===== config.mk =====
export PLATFORM = asap7
export DESIGN_NAME = pc_gen
export DESIGN_NICKNAME = d
export VERILOG_FILES = /design/src/rtl/pc_pkg.sv /design/src/rtl/pc_redirect_arb.sv /design/src/rtl/pc_gen.sv
export SDC_FILE = /design/constraint.sdc
export NUM_CORES = 1
export LEC_CHECK = 0
export ABC_AREA = 0
export BUFFER_PORTS_ARGS = -buffer_cell BUFx4_ASAP7_75t_R
export CORE_AREA = 3 3 14.5 14.7
export CORNER = BC
export DETAILED_ROUTE_END_ITERATION = 8
export DIE_AREA = 0 0 17.5 17.7
export PLACE_DENSITY = 0.91
export SLEW_MARGIN = 10
export SYNTH_ARGS = -nofsm -noshare
export SYNTH_HDL_FRONTEND = slang
export SYNTH_SLANG_ARGS = --single-unit

===== constraint.sdc =====
# times in ps, capacitances in fF
create_clock -name clk -period 470 [get_ports clk]
set_input_delay 47 -clock clk [delete_from_list [all_inputs] [get_ports clk]]
set_output_delay 47 -clock clk [all_outputs]
set_load 5 [all_outputs]

===== src/rtl/pc_pkg.sv =====
// Shared types and constants for the fetch-stage PC generator.
// RVC_EN selects 2-byte (compressed) instead of 4-byte alignment.
package pc_pkg;

    typedef enum logic [1:0] {
        BOOT = 2'd0,
        RUN  = 2'd1,
        PEND = 2'd2
    } pc_state_e;

    localparam logic [1:0] ALIGN_MASK_RVC = 2'b01;
    localparam logic [1:0] ALIGN_MASK_STD = 2'b11;

`ifdef RVC_EN
    localparam logic [1:0] ALIGN_MASK = ALIGN_MASK_RVC;
`else
    localparam logic [1:0] ALIGN_MASK = ALIGN_MASK_STD;
`endif

    function automatic logic addr_misaligned(input logic [1:0] low_bits);
        return |(low_bits & ALIGN_MASK);
    endfunction

endpackage


===== src/rtl/pc_redirect_arb.sv =====
// Next-PC source select (trap > branch/jump > pending > sequential) and
// alignment check of the redirect target. Alignment depends on RVC_EN.
module pc_redirect_arb
    import pc_pkg::*;
#(
    parameter int XLEN = 32
) (
    input  logic            trap,
    input  logic [XLEN-1:0] trap_vec,
    input  logic            j_br,
    input  logic [XLEN-1:0] bta,
    input  logic            pend_valid,
    input  logic [XLEN-1:0] pend_addr,
    input  logic [XLEN-1:0] seq_addr,
    output logic [XLEN-1:0] target,
    output logic            redir_valid,
    output logic            redir_is_trap,
    output logic            misaligned
);

    // Priority select of the fetch target
    always_comb begin
        target        = seq_addr;
        redir_valid   = 1'b0;
        redir_is_trap = 1'b0;
        if (trap) begin
            target        = trap_vec;
            redir_valid   = 1'b1;
            redir_is_trap = 1'b1;
        end else if (j_br) begin
            target      = bta;
            redir_valid = 1'b1;
        end else if (pend_valid) begin
            target = pend_addr;
        end else begin
            target = seq_addr;
        end
    end

    // Pending addresses were checked on capture, so only fresh redirects can fault
    assign misaligned = redir_valid & addr_misaligned(target[1:0]);

endmodule


===== src/rtl/pc_gen.sv =====
// Fetch-stage program counter generator with imem ready handshake and
// pending redirect capture. Optional feature macro: RVC_EN.
module pc_gen
    import pc_pkg::*;
#(
    parameter int              XLEN      = 32,
    parameter logic [XLEN-1:0] RESET_VEC = {XLEN{1'b0}},
    parameter int              INC_BYTES = 4
) (
    input  logic            clk,
    input  logic            reset,
    input  logic            stall,
    input  logic            trap,
    input  logic [XLEN-1:0] trap_vec,
    input  logic            j_br,
    input  logic [XLEN-1:0] bta,
    input  logic            imem_ready,
    input  logic            is_rvc,
    output logic            imem_req,
    output logic [XLEN-1:0] pc_if,
    output logic [XLEN-1:0] pc_next,
    output logic            misalign_fault
);

    pc_state_e       state_r, state_s;
    logic [XLEN-1:0] pc_r, pc_s;
    logic [XLEN-1:0] pend_addr_r, pend_addr_s;
    logic            pend_valid_r, pend_valid_s;
    logic            pend_is_trap_r, pend_is_trap_s;
    logic            fault_r, fault_s;
    logic [XLEN-1:0] inc_s, seq_addr_s, target_s;
    logic            redir_s, redir_trap_s, misaligned_s;

`ifdef RVC_EN
    assign inc_s = is_rvc ? XLEN'(2'd2) : XLEN'(INC_BYTES);
`else
    logic unused_is_rvc_s;
    assign unused_is_rvc_s = is_rvc;
    assign inc_s           = XLEN'(INC_BYTES);
`endif

    assign seq_addr_s = stall ? pc_r : (pc_r + inc_s);

    pc_redirect_arb #(
        .XLEN(XLEN)
    ) u_arb (
        .trap          (trap),
        .trap_vec      (trap_vec),
        .j_br          (j_br),
        .bta           (bta),
        .pend_valid    (pend_valid_r),
        .pend_addr     (pend_addr_r),
        .seq_addr      (seq_addr_s),
        .target        (target_s),
        .redir_valid   (redir_s),
        .redir_is_trap (redir_trap_s),
        .misaligned    (misaligned_s)
    );

    // Next-state, PC and pending-slot update
    always_comb begin
        state_s        = state_r;
        pc_s           = pc_r;
        pend_addr_s    = pend_addr_r;
        pend_valid_s   = pend_valid_r;
        pend_is_trap_s = pend_is_trap_r;
        fault_s        = 1'b0;
        case (state_r)
            BOOT: begin
                state_s = RUN;
            end
            RUN, PEND: begin
                if (redir_s && misaligned_s) begin
                    fault_s = 1'b1;
                end else if (imem_ready) begin
                    pc_s           = target_s;
                    pend_valid_s   = 1'b0;
                    pend_is_trap_s = 1'b0;
                    state_s        = RUN;
                end else if (redir_s && ((state_r == RUN) || redir_trap_s || !pend_is_trap_r)) begin
                    // A queued trap may only be displaced by another trap
                    pend_addr_s    = target_s;
                    pend_valid_s   = 1'b1;
                    pend_is_trap_s = redir_trap_s;
                    state_s        = PEND;
                end else begin
                    state_s = state_r;
                end
            end
            default: begin
                state_s        = BOOT;
                pend_valid_s   = 1'b0;
                pend_is_trap_s = 1'b0;
            end
        endcase
    end

    // State and datapath registers
    always_ff @(posedge clk or posedge reset) begin
        if (reset) begin
            state_r        <= BOOT;
            pc_r           <= RESET_VEC;
            pend_addr_r    <= {XLEN{1'b0}};
            pend_valid_r   <= 1'b0;
            pend_is_trap_r <= 1'b0;
            fault_r        <= 1'b0;
        end else begin
            state_r        <= state_s;
            pc_r           <= pc_s;
            pend_addr_r    <= pend_addr_s;
            pend_valid_r   <= pend_valid_s;
            pend_is_trap_r <= pend_is_trap_s;
            fault_r        <= fault_s;
        end
    end

    assign imem_req       = (state_r != BOOT) & ~stall;
    assign pc_if          = pc_r;
    assign pc_next        = target_s;
    assign misalign_fault = fault_r;

endmodule


; ---- After elaboration in Yosys (flattened, before gate mapping)
; Cells that the tools add are included.
[classes]
addsub = 1
eq_ne = 4
n_mux = 21
bitwise_logic = 6
reduce_logical = 13
[ops]
columns = cell, count
row1 = 32-bit two-way mux, 4
row2 = 32-bit by 3-bit adder with 32-bit output (second input constant), 1
row3 = 1-bit two-way mux, 11
row4 = 2-bit two-way mux, 3
row5 = 3-bit AND reduction, 2
row6 = 1-bit NOT, 4
row7 = 1-bit case mux with 2 select lines, 2
row8 = 2-bit case mux with 2 select lines, 1
row9 = 4-bit AND reduction, 1
row10 = 2-bit OR reduction, 2
row11 = 3-bit inequality test (second input constant), 1
row12 = 1-bit AND, 2
row13 = 2-bit by 1-bit == test with 1-bit output (second input constant), 1
row14 = 2-bit == test (second input constant), 1
row15 = 1-bit logical AND, 2
row16 = 2-bit zero test, 1
row17 = 1-bit logical OR, 2
row18 = 2-bit inequality test (second input constant), 1
row19 = 2-bit AND reduction, 1
row20 = 2-bit nonzero test, 1
row21 = 1-bit zero test, 1
[totals]
reg_bits = 69
word_cells = 51

; ---- Depth between registers and ports, before layout
; Gate-level depths: netlist of the first run.
[depth]
ltp_word = 10
depth_mapped = 10
ltp_nobuf = 7

; ---- Cells and area by module
; A second synthesis of the first run with hierarchy kept.
[hier_totals]
hier_cells = 531
hier_area_um2 = 74.052
[by_module_without_submodules]
columns = mod, n_inst, cells_per_inst, area_per_inst_um2, seq_area_each_um2
row1 = pc_gen, 1, 408, 60.449, 26.157
row2 = pc_redirect_arb, 1, 123, 13.603, 0.000

; ---- Worst setup path after synthesis of the first run
; Ideal clock, no wire load.
[synth_path]
kind = register to output
from = register pc_r[2], in the netlist pc_if[2]
to = output pc_next[27]
t_arrival_ps = 247.4
setup_slack_ps = 175.6
stages_incl_launch_ff = 11
n_path_buf = 4
path_cell_list = DFFASRHQNx1 BUFx6f OR5x1 BUFx6f OR3x1 BUFx4f BUFx4f NOR3x1 XNOR2x2 AO221x1 INVx1
[synth_via]
elab_chain_cells = 5
[synth_rtl]
columns = element, line_no
row1 = start: declaration, pc_gen.sv:26  ; logic [XLEN-1:0] pc_r, pc_s;
row2 = start signal: assignment, pc_gen.sv:109  ; pc_r <= pc_s;
row3 = 32-bit by 3-bit adder with 32-bit output, pc_gen.sv:42  ; assign seq_addr_s = stall ? pc_r : (pc_r + inc_s);
row4 = 32-bit two-way mux, pc_gen.sv:42
row5 = 32-bit two-way mux, pc_redirect_arb.sv:33  ; end else if (pend_valid) begin
row6 = 32-bit two-way mux, pc_redirect_arb.sv:30  ; end else if (j_br) begin
row7 = 32-bit two-way mux, pc_redirect_arb.sv:26  ; if (trap) begin
row8 = end: declaration, pc_gen.sv:21  ; output logic [XLEN-1:0] pc_next,
; Every way passes these cells.

; ---- Final worst setup path of the first run
[layout_path]
from = register pc_r[2], in the netlist pc_if[2]
to = output pc_next[30]
; Same word-level chain as after synthesis.

==> results.md, run 1 <==
* TNS Setup at 0 ps
* Mapped Area at 71.8 sq um
* I/O Buffers at approximately 140
* Root Buffer: BUFx4
* Final Core Density at around 70%
* First DRT Iteration DRCs at between 100 and 150
* Required time worst endpoint at around 420 ps
* Initial Utilization at 55.3%
* Total die area at slightly above 300 sq um
* Final net count at around 800
* Synth warn at 1
* Peak Freq at 2370 MHz
* RSZ-0062 raised after global routing: false
* Post-cts resize count at 0
* Combinational share of power at ~59%
* First-pass GRT wire length at roughly 3200 microns
* Total track usage at about 8.0%
* Core area at 130 sq um
* Routed WL at ~2100 microns
* Final Skew at about 3.2 ps
* Worst-path clk slew at 16 ps
* CP Capture Type: output port
* Most area-hungry cell type in the Yosys netlist: DFFASRHQNx1
* Period minus WS final at roughly 420 ps
* Share of cells above drive strength 1 at approximately two fifths
* Asr flop ratio synth at 100%
* Antenna Cells at 0
* Clock power frac at under 10%
* Cell Rows at 42
* # Post-CTS Setup Buffers at 0
* Leakage at ~47 nW
* Vias per cell at around 7.4
* CTS Sinks at between 60 and 70
* Die Span Y at between 15 and 20 microns
* Inst Count DP at ~800
* Top post-synthesis cells by area: DFFASRHQNx1, OA21x2, AO21x1
* VDD IR max at around 4600 uV
* Vias after detailed routing at approximately 6,000
* Final hold vios at 0
* Crit-path max FO at 19
* Worst Hold Class: input port to flop
* Clock Tree Buf Depth at 2
* Finished Layout Cells at slightly above 800
* Slew headroom at between 20 and 25%
* Final setup margin at 47.6 ps
* Critical path launch point type: flop
* Crit path kind: flop to output port
* FILL cells at around 660
* Wirelength per Cell at around 2.6 microns
* Area grow syn2layout at 24.8%
* Max-cap check violation count at 0
* Maximum number of pins on one net before global-route repair at 70
* P_sw at 663 uW
* Later-pin clock latency in the skew report at approximately 48 ps
* Setup violations, final at 0
* Setup WS pre-CTS at between 90 and 100 ps
* Ports at approximately 140
* CTS tree: done
* CP Data Arrival Time at around 380 ps
* Antenna viol nets, final at 0
* Synth top area share at between 30 and 40%
* Tcrit/Tclk final at 89.9%
* TritonRoute pass-1 iters at 4
* Gr ovfl total at 0
* Post-synthesis area per instance at between 0.1 and 0.15 sq um
* Slew at the pin closest to its max-slew limit at 249 ps
* Sequential Power Share at a little under a third
* Yosys cell types at 36
* Sw frac at between 40% and 50%
* # DRC at 0
* Status: completed
* Post-CTS Hold Buffers at 0
* #FFs+latches synth at just under 70
* P_int at ~920 uW
* Pwr/cell area at 17,700 nW/um^2
* Vias in the first global route at 5,552
* GP Congestion at ~0.55
* Main flop type after synthesis: DFFASRHQNx1
* Post-synthesis sequential area ratio at between 30% and 40%
* H-tree level count at 3
* DP HPWL at about 1600 microns
* Max-slew violations at 0
* Syn Inst Count at between 500 and 600
* Inserted Clock Buffers at 9
* Die W at 17.5 microns
## cell usage in the layout, fill, tap and decap left out, types with 2 or more instances in the layout
cell         instances
AND4x1               3
DFFASRHQNx1         69
AO221x1              2
OR3x2                5
OA22x2               6
OA21x2              55
AO21x2               2
BUFx4              144
TIEHIx1             69
AND3x1              12
NOR3x1               4
NAND2x1             35
AO21x1              51
NOR2x1              31
BUFx8                2
AOI21x1             14
OR4x1                6
AND5x1               2
OA222x2              3
OAI22x1              4
OA31x2               8
AND2x2              22
AOI22x1              5
BUFx2                3
INVx1               64
AOI221x1             2
OR5x1                6
OA211x2             11
BUFx3                8
OAI21x1             20
OR2x2               17
AO22x1               3
OR3x1               24
AO31x2               2
XNOR2x2             12
## cells in the mapped netlist (2+ instances only)
master,count
OR3x2,5
NOR2x1,31
AND3x1,12
AOI21x1,14
NOR3x1,4
AND5x1,2
AO221x1,2
OA211x2,11
NAND2x1,35
AOI221x1,2
OAI21x1,20
OA31x2,8
OR4x1,6
INVx1,65
OR5x1,6
OA22x2,6
BUFx4f,2
OAI22x1,4
AO31x2,2
XNOR2x2,12
AO21x1,51
BUFx2,37
BUFx6f,5
DFFASRHQNx1,69
AO21x2,2
AND4x1,3
AND2x2,22
OR2x2,17
AO22x1,3
OA222x2,3
OR3x1,24
OA21x2,55
AOI22x1,5
## layout make-up
| type | instances | area (sq um) | share of cell area (%) |
|---|---|---|---|
| clock inverters | 1 | 0.0729 | 0.0814 |
| multi-input cells | 369 | 39.1 | 43.6 |
| clock buffers | 14 | 1.49 | 1.66 |
| inverters | 65 | 2.86 | 3.19 |
| flip-flops and latches | 69 | 26.2 | 29.2 |
| well taps | 84 | 2.45 | 2.73 |
| repair buffers | 143 | 14.5 | 16.2 |
| tie cells | 69 | 3.02 | 3.37 |
## flip-flops by register name (all words and copies together), names as in the netlist
signal,flops
misalign_fault,1
pc_if,32
pend_addr_r,32
pend_is_trap_r,1
pend_valid_r,1
state_r,2
## through the flow
step	power, mW	hold slack [ps]	cell area [sq um]
3_3_place_gp	1.42	37.5	88.0
5_1_grt	1.63	25.4	89.6
2_1_floorplan	1.22	36.6	74.8
3_5_place_dp	1.44	39.9	88.0
6_report	1.58	27.4	89.6
4_1_cts	1.58	26.6	89.6
## routing by layer
| layer | wire (microns) | up-vias | global-route usage, % |
|---|---|---|---|
| M1 | - | 2159 | - |
| M2 | 617 | 3214 | 16.0 |
| M3 | 960 | 532 | 15.3 |
| M4 | 372 | 90 | 4.54 |
| M5 | 133 | 2 | 3.63 |
| M6 | 0 | 0 | 0 |
| M7 | 0 | - | 0 |
## critical path, stage by stage (launching register included)
cell and delay, ps:
DFFASRHQNx1 62, OR5x1 59, OR3x1 76, OR3x2 50
OR3x1 21, OA211x2 28, BUFx4 24
## power by group through the flow
stage | Sequential, mW | Combinational, mW | Clock [mW]
6_report | 0.498 | 0.934 | 0.150
5_1_grt | 0.505 | 0.972 | 0.157
4_1_cts | 0.496 | 0.938 | 0.151
3_5_place_dp | 0.502 | 0.934 | 0
3_3_place_gp | 0.497 | 0.923 | 0
2_1_floorplan | 0.471 | 0.749 | 0
## path summary, 6_finish.rpt
check                                    start              to  slack [ps]  cells after the start
worst max register to register        pc_if[2]       pc_if[30]         142                      6
max in group asynchronous                reset       pc_if[17]         362                      2
worst max-delay path                  pc_if[2]     pc_next[30]          48                      6
worst min-delay path               trap_vec[6]        pc_if[6]          27                      4
worst min register to register  pend_addr_r[8]  pend_addr_r[8]          41                      1
min in group asynchronous                reset       pc_if[15]          53                      2
## cell families (layout without fill, tap and decap cells)
group,after synthesis,in the layout,share of synthesized area (%)
AO/OA/AOI/OAI,190,190,30.4
AND/OR/NAND/NOR,167,167,21.4
buffers and inverters,109,223,9.06
flip-flops,69,69,36.4
XOR/XNOR,12,12,2.68
other,1,69,0.0609
Power figures use the tool's default switching activity.
==> run 2: changes to the inputs <==
--- a/config.mk
+++ b/config.mk
@@ -9,6 +9,7 @@
 export BUFFER_PORTS_ARGS = -buffer_cell BUFx4_ASAP7_75t_R
 export CORE_AREA = 3 3 14.5 14.7
 export CORNER = BC
+export CTS_BUF_LIST = BUFx4_ASAP7_75t_R
 export DETAILED_ROUTE_END_ITERATION = 8
 export DIE_AREA = 0 0 17.5 17.7
 export PLACE_DENSITY = 0.91
==> results.md, run 2 (synthesized netlist as in run 1, its figures left out) <==
* Most frequent cells in the layout: BUFx4, DFFASRHQNx1, TIEHIx1 (unchanged)
* Antenna Cells at 0 (unchanged)
* Peak Freq at 2360 MHz (was 2370 MHz)
* Core area at 130 sq um (unchanged)
* Clock power frac at 8.9% (was 9.5%)
* Critical path launch point type: flop (unchanged)
* RSZ-0062 raised after global routing: false (unchanged)
* Instance count on the critical path at 6 (unchanged)
* GP Congestion at 0.553 (unchanged)
* Status: completed (unchanged)
* Area occupied by multi-input gates at 39.1 sq um (unchanged)
* DP HPWL at 1600 microns (unchanged)
* VDD IR max at 4530 uV (was 4590 uV)
* Max-slew violations at 0 (unchanged)
* Hold Path Depth at 4 (unchanged)
* P_sw at 664 uW (was 663 uW)
* Crit-path max FO at 19 (unchanged)
* Worst-path clk slew at 17 ps (was 16 ps)
* Antenna viol nets, final at 0 (unchanged)
* Inserted Clock Buffers at 9 (unchanged)
* Routed WL at 2080 microns (about the same)
* Vias after detailed routing at 5,998 (was 5,997)
* Vias in the first global route at 5,541 (was 5,552)
* Later-pin clock latency in the skew report at 47 ps (was 48 ps)
* Worst R2R Path Depth at 6 (unchanged)
* CP peak stage delay at 76 ps (about the same)
* # DRC at 0 (unchanged)
* I/O Buffers at 135 (unchanged)
* Combinational share of power at 59.4% (was 59.1%)
* Crit path kind: flop to output port (unchanged)
* Pwr/cell area at 17,600 nW/um^2 (was 17,700 nW/um^2)
* Max-cap check violation count at 0 (unchanged)
* Die Span Y at 17.7 microns (unchanged)
* Die W at 17.5 microns (unchanged)
* Ports at 137 (unchanged)
* CP Capture Type: output port (unchanged)
* Vias per cell at 7.37 (about the same)
* Total track usage at 8.04% (was 8.03%)
* Required time worst endpoint at 423 ps (about the same)
* CTS Sinks at 69 (unchanged)
* Crit path max-delay cell type: OR3x1 (unchanged)
* CP Data Arrival Time at 377 ps (was 375 ps)
* Leakage at 47.0 nW (was 47.2 nW)
* Sequential cell area at 26.2 sq um (unchanged)
* TritonRoute pass-1 iters at 4 (unchanged)
* Final setup margin at 46.3 ps (was 47.6 ps)
* Root Buffer: BUFx4 (unchanged)
* Maximum number of pins on one net before global-route repair at 70 (unchanged)
* Final net count at 797 (unchanged)
* Post-cts resize count at 0 (unchanged)
* Cell family with most CP delay: simple AND/OR/NAND/NOR gates (unchanged)
* Setup WS pre-CTS at 96.6 ps (unchanged)
* Area grow syn2layout at 24.6% (was 24.8%)
* Initial Utilization at 55.3% (unchanged)
* Worst Hold Class: input port to flop (unchanged)
* WHS at 27.7 ps (was 27.4 ps)
* H-tree level count at 3 (unchanged)
* Slew headroom at 21.5% (was 22.1%)
* Final hold vios at 0 (unchanged)
* Post-CTS Hold Buffers at 0 (unchanged)
* Tcrit/Tclk final at 90.1% (was 89.9%)
* FILL cells at 667 (was 657)
* # Post-CTS Setup Buffers at 0 (unchanged)
* First DRT Iteration DRCs at 150 (was 145)
* CTS tree: done (unchanged)
* Slew at the pin closest to its max-slew limit at 251 ps (was 249 ps)
* Most used cell, CP: OR3x1 (unchanged)
* Gr ovfl total at 0 (unchanged)
* Total die area at 310 sq um (unchanged)
* Most common cell after layout, fill and taps aside: BUFx4 (unchanged)
* Share of cells above drive strength 1 at 41.5% (unchanged)
* Sw frac at 42.2% (was 41.9%)
* Cell Rows at 42 (unchanged)
* Total power at 1.57 mW (was 1.58 mW)
* Sequential Power Share at 31.6% (was 31.5%)
* P_int at 908 uW (was 919 uW)
* Clock Tree Buf Depth at 2 (unchanged)
* CP bufs+invs at 1 (unchanged)
* Period minus WS final at 424 ps (was 422 ps)
* TNS Setup at 0 ps (unchanged)
* Final Skew at 2.95 ps (was 3.16 ps)
* Wirelength per Cell at 2.56 microns (about the same)
* CP cell instances: OR5x1 -> OR3x1 -> OR3x2 -> OR3x1 -> OA211x2 -> BUFx4 (unchanged)
* First-pass GRT wire length at 3170 microns (about the same)
* Setup violations, final at 0 (unchanged)
==> run 2: worst paths after layout <==
kind | from | to | slack (ps)
max reg2reg | pc_if[2] | pc_if[30] | 141
min in group asynchronous | reset | pc_if[14] | 50
min reg2reg | pend_addr_r[8] | pend_addr_r[8] | 40
min | trap_vec[6] | pc_if[6] | 28
max in group asynchronous | reset | pend_addr_r[24] | 363
max | pc_if[2] | pc_next[30] | 46
==> run 2: layout make-up <==
class / instances / share of cell area [%]
Tie cell: 69 / 3.37
Clock inverter: 3 / 0.212
Timing Repair Buffer: 143 / 16.2
Sequential cell: 69 / 29.2
Multi-Input combinational cell: 369 / 43.7
Inverter: 65 / 3.19
Clock buffer: 12 / 1.37
Tap cell: 84 / 2.74
==> run 2: power by group through the flow <==
stage | combinational [mW] | sequential [mW] | clock [mW]
floorplan | 0.749 | 0.471 | 0
global placement | 0.923 | 0.497 | 0
detailed placement | 0.934 | 0.502 | 0
CTS | 0.938 | 0.496 | 0.141
global route | 0.973 | 0.505 | 0.147
finish | 0.935 | 0.497 | 0.140
==> run 2: through the flow <==
| step | instances | util [%] | area [sq um] |
|---|---|---|---|
| after detailed placement | 799 | 67.8 | 88.0 |
| final | 814 | 68.9 | 89.4 |
| after floorplan | 616 | - | 74.8 |
| after CTS | 814 | 68.9 | 89.4 |
| after global placement | 799 | 67.8 | 88.0 |
| after global routing | 814 | 68.9 | 89.4 |
==> run 2: routing by layer <==
layer	up-vias	track usage (%)	routed length, microns
M5	2	3.63	133
M1	2159	-	-
M6	0	0	0
M3	557	15.2	964
M7	-	0	0
M2	3186	16.1	597
M4	94	4.55	385
==> run 2: worst register-to-register path: cells and delay by family (launching register included) <==
family           cells  stage delay [ps]
flip-flops           1               62
AND/OR/NAND/NOR      4              214
AO/OA/AOI/OAI        2               47
==> run 3: changes to the inputs <==
--- a/config.mk
+++ b/config.mk
@@ -7,13 +7,15 @@
 export LEC_CHECK = 0
 export ABC_AREA = 0
 export BUFFER_PORTS_ARGS = -buffer_cell BUFx4_ASAP7_75t_R
-export CORE_AREA = 3 3 14.5 14.7
+export CORE_AREA = 1.2 1.2 12.8 13
 export CORNER = BC
 export CTS_BUF_LIST = BUFx4_ASAP7_75t_R
 export DETAILED_ROUTE_END_ITERATION = 8
-export DIE_AREA = 0 0 17.5 17.7
-export PLACE_DENSITY = 0.91
+export DIE_AREA = 0 0 14 14.2
+export PLACE_DENSITY = 0.92
 export SLEW_MARGIN = 10
 export SYNTH_ARGS = -nofsm -noshare
 export SYNTH_HDL_FRONTEND = slang
+export SYNTH_HIERARCHICAL = 1
+export SYNTH_MINIMUM_KEEP_SIZE = 0
 export SYNTH_SLANG_ARGS = --single-unit
==> results.md, run 3 <==
* Status: completed (unchanged)
* Sequential cell area at 26.2 sq um (unchanged)
* Critical path launch point type: flop (unchanged)
* Worst-path clk slew at 18 ps (was 17 ps)
* Cell Rows at 43 (was 42)
* Total die area at 199 sq um (was 310 sq um)
* First-pass GRT wire length at 2800 microns (was 3170 microns)
* Slew at the pin closest to its max-slew limit at 244 ps (was 251 ps)
* Grt peak-use layer: M2 (unchanged)
* WHS at 26.4 ps (was 27.7 ps)
* Pwr/cell area at 16,700 nW/um^2 (was 17,600 nW/um^2)
* Final hold vios at 0 (unchanged)
* CTS tree: done (unchanged)
* Area occupied by multi-input gates at 40.4 sq um (was 39.1 sq um)
* Root Buffer: BUFx4 (unchanged)
* # DRC at 0 (unchanged)
* Yosys cell types at 31 (was 36)
* Placed Area at 89.9 sq um (was 88.0 sq um)
* FILL cells at 650 (was 667)
* Leakage at 48.8 nW (was 47.0 nW)
* First DRT Iteration DRCs at 156 (was 150)
* Initial Utilization at 55.2% (was 55.3%)
* Die Span Y at 14.2 microns (was 17.7 microns)
* Most frequent cell after synthesis: INVx1 (was DFFASRHQNx1)
* Vias per cell at 7.43 (was 7.37)
* CP Capture Type: output port (unchanged)
* Tcrit/Tclk final at 87.5% (was 90.1%)
* Vias in the first global route at 5,623 (was 5,541)
* Required time worst endpoint at 423 ps (about the same)
* Crit path max-delay cell type: DFFASRHQNx1 (was OR3x1)
* DP HPWL at 1290 microns (was 1600 microns)
* Most common cell after layout, fill and taps aside: BUFx4 (unchanged)
* Post-synthesis area per instance at 0.139 sq um (was 0.131 sq um)
* VDD IR max at 5380 uV (was 4530 uV)
* Hold Path Depth at 3 (was 4)
* Mapped Area at 74.1 sq um (was 71.8 sq um)
* Clock Tree Buf Depth at 2 (unchanged)
* Ports at 137 (unchanged)
* Routed WL at 1800 microns (was 2080 microns)
* Wirelength per Cell at 2.27 microns (was 2.56 microns)
* Worst R2R Path Depth at 9 (was 6)
* Post-CTS Hold Buffers at 0 (unchanged)
* Synth warn at 33 (was 1)
* Most area-hungry cell type in the Yosys netlist: DFFASRHQNx1 (unchanged)
* Synth cell count leaders: INVx1, DFFASRHQNx1, OA21x2 (was DFFASRHQNx1, INVx1, OA21x2)
* Crit-path max FO at 8 (was 19)
* M2 GRT Util at 24.1% (was 16.1%)
* RSZ-0062 raised after global routing: false (unchanged)
* Slew headroom at 23.7% (was 21.5%)
* Peak Freq at 2430 MHz (was 2360 MHz)
* Top post-synthesis cells by area: DFFASRHQNx1, AO211x2, OA21x2 (was DFFASRHQNx1, OA21x2, AO21x1)
* GP Congestion at 0.575 (was 0.553)
* # Post-CTS Setup Buffers at 0 (unchanged)
* Antenna Cells at 0 (unchanged)
* Grt M4 use at 3.17% (was 4.55%)
* Main flop type after synthesis: DFFASRHQNx1 (unchanged)
* Share of cells above drive strength 1 at 51.3% (was 41.5%)
* Asr flop ratio synth at 100% (unchanged)
* Cell area after layout at 91.2 sq um (was 89.4 sq um)
* Max-cap check violation count at 0 (unchanged)
* #FFs+latches synth at 69 (unchanged)
* Worst Hold Class: input port to flop (unchanged)
* I/O Buffers at 135 (unchanged)
* CP cell instances: OR5x1 -> OR5x1 -> OR4x1 -> XNOR2x1 -> OR2x2 -> OA211x2 -> AO221x1 -> BUFx4 (was OR5x1 -> OR3x1 -> OR3x2 -> OR3x1 -> OA211x2 -> BUFx4)
* Total track usage at 11.0% (was 8.04%)
* Post-synthesis sequential area ratio at 35.3% (was 36.4%)
* TNS Setup at 0 ps (unchanged)
* CTS Sinks at 69 (unchanged)
* H-tree level count at 3 (unchanged)
* CP peak stage delay at 62 ps (was 76 ps)
* Synth top area share at 35.3% (was 36.4%)
* Setup violations, final at 0 (unchanged)
* Inserted Clock Buffers at 9 (unchanged)
* Antenna viol nets, final at 0 (unchanged)
* Syn Inst Count at 531 (was 548)
* R2R Setup Slk at 144 ps (was 141 ps)
* Final Skew at 3.45 ps (was 2.95 ps)
* Final net count at 772 (was 797)
* Core area at 134 sq um (was 130 sq um)
* Die W at 14 microns (was 17.5 microns)
* Vias after detailed routing at 5,883 (was 5,998)
* Final Core Density at 68.0% (was 68.9%)
* Area grow syn2layout at 23.2% (was 24.6%)
* Total power at 1.53 mW (was 1.57 mW)
* Crit path kind: flop to output port (unchanged)
* Most used cell, CP: OR5x1 (was OR3x1)
* M3 usage in global routing at 23.2% (was 15.2%)
* Later-pin clock latency in the skew report at 48 ps (was 47 ps)
* Most frequent cells in the layout: BUFx4, INVx1, DFFASRHQNx1, TIEHIx1, OA21x2 (was BUFx4, DFFASRHQNx1, TIEHIx1)
* Gr ovfl total at 0 (unchanged)
* Max-slew violations at 0 (unchanged)
* Period minus WS final at 411 ps (was 424 ps)
* Maximum number of pins on one net before global-route repair at 70 (unchanged)
* TritonRoute pass-1 iters at 4 (unchanged)
* CP Data Arrival Time at 364 ps (was 377 ps)
* Post-cts resize count at 0 (unchanged)
run 3: path summary, 6_finish.rpt:
path                                start               to
setup / recovery                 pc_if[2]      pc_next[31]
hold / removal                 imem_ready       state_r[1]
setup reg to reg                 pc_if[2]  pend_addr_r[31]
hold reg to reg            pend_addr_r[0]   pend_addr_r[0]
max in group asynchronous           reset        pc_if[23]
min in group asynchronous           reset   pend_addr_r[7]
run 3: area by class of cell:
cell class / count / area share [%]
Multi-Input combinational cell: 334 / 44.2
Timing Repair Buffer: 143 / 15.9
Tie cell: 69 / 3.31
Sequential cell: 69 / 28.7
Clock buffer: 9 / 1.01
Inverter: 75 / 3.61
Tap cell: 86 / 2.75
Clock inverter: 7 / 0.479
run 3: cell families (layout without fill, tap and decap cells):
group / after synthesis / after routing / share of synthesized area, %
buffers and inverters: 127 / 234 / 10.1
and+or+nand+nor: 130 / 130 / 16.0
AOI/OAI and AO/OA: 181 / 181 / 33.4
xor gates and xnor gates: 23 / 23 / 5.08
DFF: 69 / 69 / 35.3
other: 1 / 69 / 0.0591
run 3: power breakdown:
part | total (mW) | internal (mW) | switching [mW]
registers | 0.503 | 0.391 | 0.112
logic | 0.891 | 0.465 | 0.426
clock network | 0.134 | 0.0512 | 0.0829
run 3: critical path: cells and delay by family, from the launching register on:
family,cells,cell delay (ps)
compound gates,2,56
xor+xnor,1,16
buf+inv,1,26
flops,1,62
simple gates,4,155
run 3: metal layers:
| metal | wire (microns) | up-vias |
|---|---|---|
| M2 | 599 | 3216 |
| M6 | 0 | 0 |
| M5 | 60 | 0 |
| M1 | - | 2109 |
| M3 | 902 | 478 |
| M7 | 0 | - |
| M4 | 237 | 80 |
run 3: per-stage QoR:
step | setup slack (ps) | std cells
floorplan | 145 | 599
global placement | 103 | 776
detailed placement | 103 | 776
CTS | 60.2 | 792
global route | 50.7 | 792
finish | 58.9 | 792
